File: src/rtl/uart_echo_buffer.sv
// UART echo engine: buffers received frames in a FIFO and replays them to the transmitter
// (echo / uppercase echo / sink), with saturating error and overflow counters and a marker LED.
module uart_echo_buffer #(
   parameter int                DATA_W      = 8,
   parameter int                DEPTH       = 16,
   parameter int                CNT_W       = 16,
   parameter int                TIMEOUT     = 2000,
   parameter logic [DATA_W-1:0] TOGGLE_CHAR = DATA_W'('h0A)
) (
   input  logic                       sysclk,
   input  logic                       reset_n,
   input  logic [1:0]                 mode_i,
   input  logic                       rx_end_i,
   input  logic                       rx_err_i,
   input  logic [DATA_W-1:0]          rx_data_i,
   input  logic                       tx_end_i,
   output logic                       tx_start_o,
   output logic [DATA_W-1:0]          tx_data_o,
   output logic [$clog2(DEPTH):0]     fifo_level_o,
   output logic                       fifo_full_o,
   output logic                       fifo_empty_o,
   output logic [CNT_W-1:0]           err_cnt_o,
   output logic [CNT_W-1:0]           ovf_cnt_o,
   output logic                       tx_timeout_o,
   output logic                       led_o
);

   localparam int AW = $clog2(DEPTH);
   localparam int LW = AW + 1;
   localparam int TW = (TIMEOUT > 0) ? $clog2(TIMEOUT + 1) : 1;

   // Handshakes: rx_end_i is a one-cycle "valid" with no ready (a frame is either pushed or
   // counted as overflow); tx_start_o is a one-cycle request and tx_end_i the completion,
   // honoured only while waiting for it.
   typedef enum logic [1:0] {S_IDLE, S_SEND, S_WAIT} state_t;

   state_t              state_q, state_d;
   logic [DATA_W-1:0]   mem [DEPTH];
   logic [AW-1:0]       wr_ptr_q, rd_ptr_q;
   logic [LW-1:0]       level_q, level_d;
   logic [TW-1:0]       wait_cnt_q;
   logic [DATA_W-1:0]   push_data;
   logic                rx_good, push_req, push, pop;

   always_comb begin
      push_data = rx_data_i;
      if (mode_i == 2'd1 && rx_data_i[7:0] >= 8'h61 && rx_data_i[7:0] <= 8'h7A)
         push_data[7:0] = rx_data_i[7:0] - 8'h20;
   end

   assign rx_good  = rx_end_i & ~rx_err_i;
   assign push_req = rx_good & (mode_i != 2'd2);
   assign pop      = (state_q == S_IDLE) && (level_q != '0);
   // A full FIFO still accepts a push when the head leaves in the same cycle.
   assign push     = push_req && ((level_q != LW'(DEPTH)) || pop);
   assign level_d  = level_q + LW'(push) - LW'(pop);

   always_ff @(posedge sysclk) begin
      if (push)
         mem[wr_ptr_q] <= push_data;
   end

   always_ff @(posedge sysclk or negedge reset_n) begin
      if (!reset_n) begin
         wr_ptr_q     <= '0;
         rd_ptr_q     <= '0;
         level_q      <= '0;
         fifo_full_o  <= 1'b0;
         fifo_empty_o <= 1'b0;
         tx_data_o    <= '0;
      end else begin
         if (push)
            wr_ptr_q <= wr_ptr_q + 1'b1;
         if (pop) begin
            rd_ptr_q  <= rd_ptr_q + 1'b1;
            tx_data_o <= mem[rd_ptr_q];
         end
         level_q      <= level_d;
         fifo_full_o  <= (level_d == LW'(DEPTH));
         fifo_empty_o <= (level_d == '0);
      end
   end

   assign fifo_level_o = level_q;

   always_ff @(posedge sysclk or negedge reset_n) begin
      if (!reset_n) begin
         err_cnt_o <= '0;
         ovf_cnt_o <= '0;
         led_o     <= 1'b0;
      end else begin
         if (rx_end_i && rx_err_i && err_cnt_o != '1)
            err_cnt_o <= err_cnt_o + 1'b1;
         if (push_req && !push && ovf_cnt_o != '1)
            ovf_cnt_o <= ovf_cnt_o + 1'b1;
         if (rx_good && rx_data_i == TOGGLE_CHAR)
            led_o <= ~led_o;
      end
   end

   always_ff @(posedge sysclk or negedge reset_n) begin
      if (!reset_n) begin
         state_q    <= S_IDLE;
         wait_cnt_q <= '0;
      end else begin
         state_q    <= state_d;
         wait_cnt_q <= (state_q == S_WAIT) ? wait_cnt_q + 1'b1 : '0;
      end
   end

   // wait_cnt_q is 0 in the first WAIT cycle, so the timeout fires TIMEOUT cycles after entry.
   always_comb begin
      state_d      = state_q;
      tx_timeout_o = 1'b0;
      case (state_q)
         S_IDLE: if (level_q != '0) state_d = S_SEND;
         S_SEND: state_d = S_WAIT;
         S_WAIT: begin
            if (tx_end_i) begin
               state_d = S_IDLE;
            end else if (TIMEOUT != 0 && wait_cnt_q == TW'(TIMEOUT)) begin
               tx_timeout_o = 1'b1;
               state_d      = S_IDLE;
            end
         end
         default: state_d = S_IDLE;
      endcase
   end

   assign tx_start_o = (state_q == S_SEND);

endmodule

File: config.mk
export PLATFORM = ihp-sg13g2
export DESIGN_NAME = uart_echo_buffer
export DESIGN_NICKNAME = d
export VERILOG_FILES = /design/src/rtl/uart_echo_buffer.sv
export SDC_FILE = /design/constraint.sdc
export NUM_CORES = 1
export LEC_CHECK = 0
export ABC_CLOCK_PERIOD_IN_PS = 2740
export BUFFER_PORTS_ARGS = -buffer_cell sg13g2_buf_2
export CAP_MARGIN = 20
export CORE_AREA = 22 22 185 188
export CTS_CLUSTER_SIZE = 8
export DETAILED_ROUTE_END_ITERATION = 7
export DIE_AREA = 0 0 207 210
export PLACE_DENSITY = 0.92
export SLEW_MARGIN = 5
export SYNTH_ARGS = -nofsm -noshare
export SYNTH_HDL_FRONTEND = slang
export SYNTH_SLANG_ARGS = --single-unit
File: constraint.sdc
create_clock -name sysclk -period 2.74 [get_ports sysclk]
set_clock_uncertainty 0.05 [all_clocks]
set_input_delay 0.822 -clock sysclk [delete_from_list [all_inputs] [get_ports sysclk]]
set_output_delay 0.822 -clock sysclk [all_outputs]
set_load 0.02 [all_outputs]
==> results.md, run 1 <==
* 0 — Setup Viol. Count Final
* 933 — layout filler cell count
* sg13g2_buf_8 — clk root buf
* 0 — antenna cell count
* sg13g2_dfrbpq_1 57%, sg13g2_mux2_1 15%, sg13g2_mux4_1 9.1%, sg13g2_xnor2_1 2.5%, sg13g2_nand3_1 1.7% — main area contributors after synthesis
* 20.92% — fraction of power spent switching nets
* 28.47 mm — DRT Wirelength
* 0 ps — setup TNS after final layout
* 0 — Resize count post-CTS
* 0.5238 — routability congestion estimate
* 2.243 mW — switching component of the power
* 974 µm — Metal4 WL post-DR
* 12.25 mm — DR WL Metal3
* 687 — cell count after synthesis
* 21.5% — share of power burned in combinational logic
* false — setup repair after global routing missed its margin
* 0 — number of antenna violations at the first check in global routing
* 57.48% — Seq/Total Area, Yosys
* 49 — clock buffer count from CTS
* 948 — Nets
* 43470 µm² — die footprint
* 197 — number of synthesized register bits
* 24.3% — part of the total power dissipated in the clock network
* 1200 ps — worst path arrival time
* finished with violations — result of the run
* 882 — number of cells after detailed placement
* 43 — number of cell rows
* 481.9 MHz — fmax
* 6218 — number of global-route vias before repair
* 1 — max-fanout violation count
* flip-flop to flip-flop — worst hold path type
* 30.42 µm — average detailed-routed wire length per instance
* 430.6 ps — Slew @ Worst Pin
* 6 — worst-path fanout max
* 207 µm — width of the chip
* 370 ps — Worst-Skew Late Latency
* 20.67 mm — HPWL after detailed placement
* 585.5 nW — leakage power summed over all cells
* 6.241 — drt via density
* 8.479 mW — internal power of the cells
* 57.48% — share of the synthesized area in the top cell type
* 8.772% — global-route total usage across every layer
* 17 — largest net degree at the start of global routing
* 5 — H-tree levels
* 2075 ps — min cycle time layout
* 220 ps — longest individual stage delay on the worst path
* 16790 µm² — post-synthesis instance area
* done — CTS tree
* 17.58% — Area growth, synth to finish
* output pin — type of element capturing the critical path
* 0 — count of pins over their slew limit
* 10.72 mW — post-route total power
* 64 — port bufs
* 24.44 µm² — syn avg cell area
* 0 — number of antenna-violating nets in the routed design
* 4 — First-pass DRT Iterations
* sg13g2_dfrbpq_1 — largest area contributor in the netlist
* 328 — initial drt markers
* 936 — non-filler instance count after layout
* 1010 ps — register-to-register path setup slack
* 15.25 mm — Metal2 layer wirelength in the final routing
* 65 — number of ports placed on the die boundary
* 1870 ps — worst path required time
* max-fanout violations — failing checks
* 210 µm — die height
* 30 ps — register clock-pin slew on the reported worst setup and hold paths
* 0 — post-CTS repair timing setup buffer count
* 1 — synthesis warning total
* 0 — DRC errors left
* 63.48% — effective utilization at floorplan
* 0 — number of hold-repair buffers added at the cts stage
* nor3_1 -> nand4_1 -> nor4_1 -> buf_2 — crit path cell chain
* 75.73% — Tcrit/Tclk final
* sg13g2_dfrbpq_1 — dominant register cell in the synthesized netlist
* 4823 µV — peak ir drop on the vdd network
* 26450 µm² — area of the core
* 33 — distinct cell type count after synthesis
* flip-flop — Worst setup SP type
* 5842 — vias after detailed routing
* sg13g2_dfrbpq_1 — crit path max-delay cell type
* 197 — number of clock sinks seen by CTS
* 0 — residual overflow from global routing
* 12.71% — layout cell share with drive strength beyond 1
* 54.1% — share of power burned in registers
* 0 — Hold Violations, Final
* 543.2 nW/µm² — PwrDens
* 44.11 mm — first-pass GRT wire length
* 3 — Bufs on Longest Clock Path
* 0 — number of well taps
* 82.83% — slew margin rel.
* flip-flop to output pin — classification of the worst setup path
* 0 — Max Cap Viol
flip-flops by register name, indices dropped and copies added, names as in the netlist:
signal,cells
mem,128
err_cnt_o,16
ovf_cnt_o,16
wait_cnt_q,11
tx_data_o,8
fifo_level_o,5
rd_ptr_q,4
wr_ptr_q,4
state_q,2
fifo_empty_o,1
fifo_full_o,1
led_o,1
placed cells by master, fill, tap and decap left out, drive strengths merged:
cell type  instances
mux2             139
nor2              30
inv               10
xor2              13
xnor2             29
and4               6
and3               3
nor2b             13
nor3              10
tiehi            128
or3                1
nor4              11
or2                4
buf              181
mux4              40
nand2b             7
nand4             17
dfrbpq           197
a22oi              1
a21o               4
a21oi             13
a221oi             2
nand3b             1
nand2             27
and2              13
o21ai              5
nand3             31
synth_stat cells (2+ instances only):
cell type and number:
sg13g2_xor2_1 13, sg13g2_nor2_1 29, sg13g2_nor3_1 10, sg13g2_or2_1 4, sg13g2_xnor2_1 29, sg13g2_nand4_1 17
sg13g2_a221oi_1 2, sg13g2_o21ai_1 5, sg13g2_nand2b_1 7, sg13g2_mux2_1 139, sg13g2_buf_2 23, sg13g2_and2_1 13
sg13g2_buf_8 2, sg13g2_inv_1 5, sg13g2_nand2_1 26, sg13g2_and4_1 6, sg13g2_nand3_1 31, sg13g2_dfrbpq_1 197
sg13g2_a21o_1 4, sg13g2_buf_1 38, sg13g2_mux4_1 40, sg13g2_nor4_1 8, sg13g2_nor2b_1 13, sg13g2_a21oi_1 13
sg13g2_nor4_2 3, sg13g2_and3_1 3
per-layer routing:
layer / track usage, % / vias to the layer above / share of wire, %
Metal3: 13.40 / 139 / 43
Metal1: - / 3040 / -
Metal4: 0.1703 / 0 / 3.4
Metal5: 0 / - / 0
Metal2: 22.44 / 2663 / 54
worst max-delay path, delay by kind of cell, from the launching register on:
kind,cells,cell delay [ps]
buf+inv,1,150
simple gates,3,460
flops,1,220
cell type report:
| class | instances | area, µm² | area share (%) |
|---|---|---|---|
| sequential | 197 | 9651 | 48.89 |
| timing repair buffer | 132 | 1076 | 5.450 |
| clock buffer | 49 | 1504 | 7.619 |
| clock inverter | 5 | 27.22 | 0.1379 |
| multi-input combinational | 420 | 6526 | 33.06 |
| inverter | 5 | 27.22 | 0.1379 |
| tie | 128 | 929.0 | 4.706 |
power groups by stage:
| stage | logic, mW | clock network, mW | registers, mW |
|---|---|---|---|
| 2_1_floorplan | 1.90 | 0 | 5.66 |
| 3_3_place_gp | 2.20 | 0 | 5.80 |
| 3_5_place_dp | 2.27 | 0 | 5.84 |
| 4_1_cts | 2.31 | 2.62 | 5.81 |
| 5_1_grt | 2.46 | 2.74 | 5.89 |
| 6_report | 2.31 | 2.61 | 5.81 |
through the flow:
step	setup slack (ps)	hold WS, ps	util, %	area, µm²
after floorplan	710.1	237.9	-	17710
final	664.9	224.5	74.64	19740
after global placement	510.5	217.8	68.85	18210
after detailed placement	443.3	218.5	68.85	18210
after global routing	597.5	256.4	74.64	19740
after CTS	657.5	225.1	74.64	19740
final timing paths:
check                      cells past startpoint                      start                  endpoint
max in group asynchronous                      4                    reset_n   wait_cnt_q[3]$_DFF_PN0_
min in group asynchronous                      1                    reset_n  err_cnt_o[5]$_DFFE_PN0P_
hold / removal                                 1          led_o$_DFFE_PN0P_         led_o$_DFFE_PN0P_
setup reg to reg                               7  fifo_level_o[3]$_DFF_PN0_       mem[9][6]$_DFFE_PP_
setup / recovery                               4    wait_cnt_q[0]$_DFF_PN0_              tx_timeout_o
hold reg to reg                                1          led_o$_DFFE_PN0P_         led_o$_DFFE_PN0P_
logic make-up after synthesis:
group | after synthesis | share of synthesized area, %
other cells | 1 | 0.04323
simple gates | 174 | 9.629
mux | 179 | 24.10
xor+xnor | 42 | 3.631
buf+inv | 69 | 3.599
flops | 197 | 57.48
compound gates | 25 | 1.513
Power figures use the tool's default switching activity.
==> run 2: changes to the inputs <==
ABC_CLOCK_PERIOD_IN_PS = 1700   (was 2740)
CORE_AREA = 22 22 200 203   (was 22 22 185 188)
DIE_AREA = 0 0 222 225   (was 0 0 207 210)
PLACE_DENSITY = 0.82   (was 0.92)
clock period = 1.7 ns   (was 2.74 ns; I/O delays follow)
==> run 2 against run 1 <==
Against the previous run: the flow still finishes with violations (max-fanout violations); critical endpoint unchanged; worst setup slack got worse by 630 ps; cell count rose by 2.7%; largest cell class unchanged; clock-buffer cell count is the same; power grew 61%; utilization down 11 points; hold slack improved by 3.3 ps; routed wire length fell by 0.81%; die area grew 15%.
==> results.md, run 2 (synthesized netlist as in run 1, its figures left out) <==
* 47 — number of cell rows
* 30 ps — register clock-pin slew on the reported worst setup and hold paths
* flip-flop to output pin — classification of the worst setup path
* 0.5165 — routability congestion estimate
* 65 — number of ports placed on the die boundary
* 6.050 — drt via density
* 222 µm — width of the chip
* 0 — number of well taps
* 31550 µm² — area of the core
* 29.39 µm — average detailed-routed wire length per instance
* 1140 ps — worst path required time
* 5 — First-pass DRT Iterations
* 19.77% — Area growth, synth to finish
* 49 — clock buffer count from CTS
* 6315 — number of global-route vias before repair
* 0 — Max Cap Viol
* 2 — worst-path fanout max
* 12.85% — global-route Metal3 utilization
* 7179 µV — peak ir drop on the vdd network
* 197 — number of clock sinks seen by CTS
* 15.19% — layout cell share with drive strength beyond 1
* 128 — number of flip-flops in the largest register
* 0 — DRC errors left
* done — CTS tree
* finished with violations — result of the run
* mem — Largest Register
* 35.65 ps — Final Worst Setup Slack
* 53.21% — effective utilization at floorplan
* 20110 µm² — area of all placed cells without fillers
* 225 µm — die height
* 600.8 MHz — fmax
* 370 ps — Worst-Skew Late Latency
* 0 — Setup Viol. Count Final
* 0.1404% — Metal4 GRT Util
* 5814 — vias after detailed routing
* mem x128, err_cnt_o x16, ovf_cnt_o x16 — biggest regs
* flip-flop to flip-flop — worst hold path type
* 43.93 mm — first-pass GRT wire length
* 20.85 mm — HPWL after detailed placement
* 1 — max-fanout violation count
* 0 — residual overflow from global routing
* -19.81 ps — Setup WS pre-CTS
* 973 — Nets
* 961 — non-filler instance count after layout
* 49950 µm² — die footprint
* 859.1 nW/µm² — PwrDens
* 902 — number of cells after detailed placement
* 28.24 mm — DRT Wirelength
* 18.19% — Metal2 Track Usage GR
* 17 — largest net degree at the start of global routing
* 1428 — layout filler cell count
* 0 — number of antenna violations at the first check in global routing
* 1100 ps — worst path arrival time
* 371.8 ps — Slew @ Worst Pin
* 97.90% — Tcrit/Tclk final
* 0 — number of antenna-violating nets in the routed design
* 194 x sg13g2_dfrbpq_1, 139 x sg13g2_mux2_1, 128 x sg13g2_tiehi — most frequent cells in the layout
* 85.17% — slew margin rel.
* 3 — Bufs on Longest Clock Path
* 7.663% — global-route total usage across every layer
* sg13g2_dfrbpq_1 — most frequent standard cell in the layout excluding fill and tap cells
* max-fanout violations — failing checks
* flip-flop — Worst setup SP type
* sg13g2_buf_8 — clk root buf
* 0 — antenna cell count
* 5 — H-tree levels
* 1664 ps — min cycle time layout
* 18520 µm² — standard cell area after detailed placement
* 865.2 nW — leakage power summed over all cells
* output pin — type of element capturing the critical path
* 0 — count of pins over their slew limit
* 298 — initial drt markers
* 0 — Hold Violations, Final
* 0 — number of hold-repair buffers added at the cts stage
* 64 — port bufs
* Metal2 — layer with the highest usage after global routing
* true — setup repair after global routing missed its margin
* 227.8 ps — worst slack on hold paths
## run 2: cell count changes in the layout (fill, tap and decap cells not counted), sizes merged
cell | before | now
buf | 181 | 206
## run 2: metal layers
layer,wire length (µm),vias up
Metal5,5,-
Metal4,616,4
Metal3,13040,85
Metal2,14580,2640
Metal1,-,3085
## run 2: critical path: stages, from the launching register on
cell and delay, ps:
sg13g2_dfrbpq_2 190, sg13g2_nor3_2 90, sg13g2_nand4_1 190, sg13g2_nor4_2 130
sg13g2_buf_2 140
## run 2: stage by stage
stage	utilization [%]	total power [mW]	setup TNS, ps
3_5_place_dp	58.68	13.11	-125.5
6_report	63.73	17.27	0
3_3_place_gp	58.68	13.01	0
4_1_cts	63.68	17.34	-49.66
2_1_floorplan	-	12.19	0
5_1_grt	63.73	17.90	-37.83
## run 2: timing repair
action	CTS	global route
cloned	0	0
setup buffers	3	2
pin swaps	2	3
setup endpoints to repair	1	1
resized for setup	5	0
## run 2: layout make-up
type	count	area [µm²]	share of cell area, %
repair buffers	157	1419	7.056
flip-flops and latches	197	9656	48.02
multi-input cells	420	6545	32.55
tie cells	128	929.0	4.620
inverters	5	27.22	0.1354
clock inverters	5	27.22	0.1354
clock buffers	49	1504	7.481
## run 2: power by group
part	switching, mW	internal, mW	total, mW
sequential	0.734	8.59	9.33
clock	1.40	2.80	4.20
combinational	1.39	2.36	3.75
total	3.52	13.7	17.3
## run 2: worst paths after layout
path                                            from                 endpoint  slack (ps)  cells past startpoint
hold / removal                     led_o$_DFFE_PN0P_        led_o$_DFFE_PN0P_         230                      1
setup / recovery             wait_cnt_q[0]$_DFF_PN0_             tx_timeout_o          40                      4
setup reg to reg           fifo_level_o[3]$_DFF_PN0_     mem[11][0]$_DFFE_PP_         140                      7
hold reg to reg                    led_o$_DFFE_PN0P_        led_o$_DFFE_PN0P_         230                      1
max in group asynchronous                    reset_n  wait_cnt_q[3]$_DFF_PN0_         850                      3
min in group asynchronous                    reset_n  wait_cnt_q[9]$_DFF_PN0_         310                      1
==> run 3: changes to the inputs <==
--- a/config.mk
+++ b/config.mk
@@ -13,5 +13,5 @@
 export DETAILED_ROUTE_END_ITERATION = 7
 export DIE_AREA = 0 0 222 225
-export PLACE_DENSITY = 0.82
+export PLACE_DENSITY = 0.74
 export SLEW_MARGIN = 5
 export SYNTH_ARGS = -nofsm -noshare
==> constraint.sdc (replaced) <==
create_clock -name sysclk -period 1.7 [get_ports sysclk]
set_clock_uncertainty 0.05 [all_clocks]
set_input_delay 0.34 -clock sysclk [delete_from_list [all_inputs] [get_ports sysclk]]
set_output_delay 0.34 -clock sysclk [all_outputs]
set_load 0.02 [all_outputs]
==> run 3 against run 2 <==
Against the previous run: the run still ends with max-fanout violations unresolved; maximum frequency grew 5.7%; sequential power is essentially flat; power grew 0.13%; critical path type unchanged; critical endpoint unchanged; largest power group unchanged; highest routed layer is now Metal4.
==> results.md, run 3 (synthesized netlist as in run 1, its figures left out) <==
* 7 — R2R depth
* 1438 — layout filler cell count
* mem x128, err_cnt_o x16, ovf_cnt_o x16 — biggest regs
* 22.05 mm — HPWL after detailed placement
* 13.73 mW — internal power of the cells
* max-fanout violations — failing checks
* 947 — non-filler instance count after layout
* 344 — initial drt markers
* 14.57% — layout cell share with drive strength beyond 1
* 1180 ps — worst path arrival time
* 0 — DRC errors left
* 0 — number of antenna violations at the first check in global routing
* 1574 ps — min cycle time layout
* 1310 ps — worst path required time
* 49950 µm² — die footprint
* 0 — number of antenna-violating nets in the routed design
* 339.1 ps — Slew @ Worst Pin
* 21.7% — share of power burned in combinational logic
* 10050 µV — peak ir drop on the vdd network
* 370 ps — Worst-Skew Late Latency
* 64 — port bufs
* 3 — Bufs on Longest Clock Path
* 0 — Setup Viol. Count Final
* flip-flop to output pin — classification of the worst setup path
* 31550 µm² — area of the core
* 892 — number of cells after detailed placement
* 0 ps — setup TNS after final layout
* 65 — number of ports placed on the die boundary
* 47 — number of cell rows
* 20.59% — fraction of power spent switching nets
* 28.92 mm — DRT Wirelength
* finished with violations — result of the run
* 7.889% — global-route total usage across every layer
* 92.58% — Tcrit/Tclk final
* 6526 µm² — area occupied by multi-input gates
* done — CTS tree
* wait_cnt_q[0]$_DFF_PN0_ — worst setup path start
* 959 — Nets
* 128 — number of flip-flops in the largest register
* 0 — Max Cap Viol
* 30 ps — register clock-pin slew on the reported worst setup and hold paths
* 17.30 mW — post-route total power
* 197 — number of clock sinks seen by CTS
* 53.21% — effective utilization at floorplan
* 225 µm — die height
* 3.561 mW — switching component of the power
* 0 — Resize count post-CTS
* 45.19 mm — first-pass GRT wire length
* mem[5][0]$_DFFE_PP_ — capturing point of the worst reg2reg path
* 1 — max-fanout violation count
* 0 — number of hold-repair buffers added at the cts stage
* 86.48% — slew margin rel.
* 0.5020 — routability congestion estimate
* 24.2% — part of the total power dissipated in the clock network
* 5 — H-tree levels
* output pin — type of element capturing the critical path
* 170 ps — register-to-register path setup slack
* fifo_level_o[3]$_DFF_PN0_ — R2R Path Start
* 222 µm — width of the chip
* tx_timeout_o — termination of the worst setup path
* sg13g2_dfrbpq_1 — most frequent standard cell in the layout excluding fill and tap cells
* 0 — residual overflow from global routing
* 6 — worst-path fanout max
* 0 — post-CTS repair timing setup buffer count
* input pin to flip-flop — worst hold path type
* false — setup repair after global routing missed its margin
* 17 — largest net degree at the start of global routing
* 5820 — vias after detailed routing
* 54.1% — share of power burned in registers
* 872.4 nW — leakage power summed over all cells
* 6.146 — drt via density
* 0 — number of well taps
* mem — Largest Register
* 0 — count of pins over their slew limit
* 49 — clock buffer count from CTS
* 0 — antenna cell count
* 4 — First-pass DRT Iterations
* 197 x sg13g2_dfrbpq_1, 139 x sg13g2_mux2_1, 128 x sg13g2_tiehi — most frequent cells in the layout
* 9651 µm² — Sequential Area
* sg13g2_buf_8 — clk root buf
* 635.4 MHz — fmax
* flip-flop — Worst setup SP type
* 30.54 µm — average detailed-routed wire length per instance
* 6341 — number of global-route vias before repair
* 18.62% — Area growth, synth to finish
* 0 — Hold Violations, Final
* 868.5 nW/µm² — PwrDens
-- run 3: cell types whose count changed in the layout (fill, tap and decap cells not counted), sizes merged --
cell	before	now
buf	206	192
-- run 3: worst min path at each step --
| stage | start | end | cells past startpoint |
|---|---|---|---|
| floorplan | wr_ptr_q[1]$_DFFE_PN0P_ | wr_ptr_q[1]$_DFFE_PN0P_ | 1 |
| global placement | led_o$_DFFE_PN0P_ | led_o$_DFFE_PN0P_ | 1 |
| detailed placement | led_o$_DFFE_PN0P_ | led_o$_DFFE_PN0P_ | 1 |
| CTS | tx_end_i | state_q[1]$_DFFE_PN0P_ | 4 |
| global route | rx_data_i[0] | mem[6][0]$_DFFE_PP_ | 2 |
| finish | tx_end_i | state_q[1]$_DFFE_PN0P_ | 4 |
-- run 3: power groups by stage --
stage / Combinational (mW) / Clock, mW / Sequential (mW)
floorplan: 3.06 / 0 / 9.13
global placement: 3.68 / 0 / 9.35
finish: 3.75 / 4.19 / 9.35
detailed placement: 3.75 / 0 / 9.41
global route: 4.02 / 4.42 / 9.49
CTS: 3.78 / 4.23 / 9.37
-- run 3: worst max-delay path: stages, from the launching register on --
cell and delay (ps):
sg13g2_dfrbpq_1 220, sg13g2_nor3_1 130, sg13g2_nand4_1 180, sg13g2_nor4_1 140
sg13g2_buf_2 140
-- run 3: metal layers --
metal   up-vias  track usage [%]  wire [µm]
Metal2     2677            19.85      15650
Metal5        -                0          0
Metal3       95            12.31      12610
Metal1     3048                -          -
Metal4        0           0.1668        662
-- run 3: metrics by stage --
stage	hold WS [ps]	utilization (%)	worst slack, ps	instance area, µm²
floorplan	237.9	-	329.2	17710
global placement	214.4	58.22	49.67	18370
detailed placement	222.2	58.22	10.26	18370
CTS	114.6	63.07	71.36	19900
global route	119.0	63.12	4.219	19910
finish	135.6	63.12	126.1	19910
-- run 3: area by class of cell --
type | count | area share, %
Timing Repair Buffer | 143 | 6.277
Clock buffer | 49 | 7.553
Tie cell | 128 | 4.665
Clock inverter | 5 | 0.1367
Multi-Input combinational cell | 420 | 32.77
Sequential cell | 197 | 48.46
Inverter | 5 | 0.1367
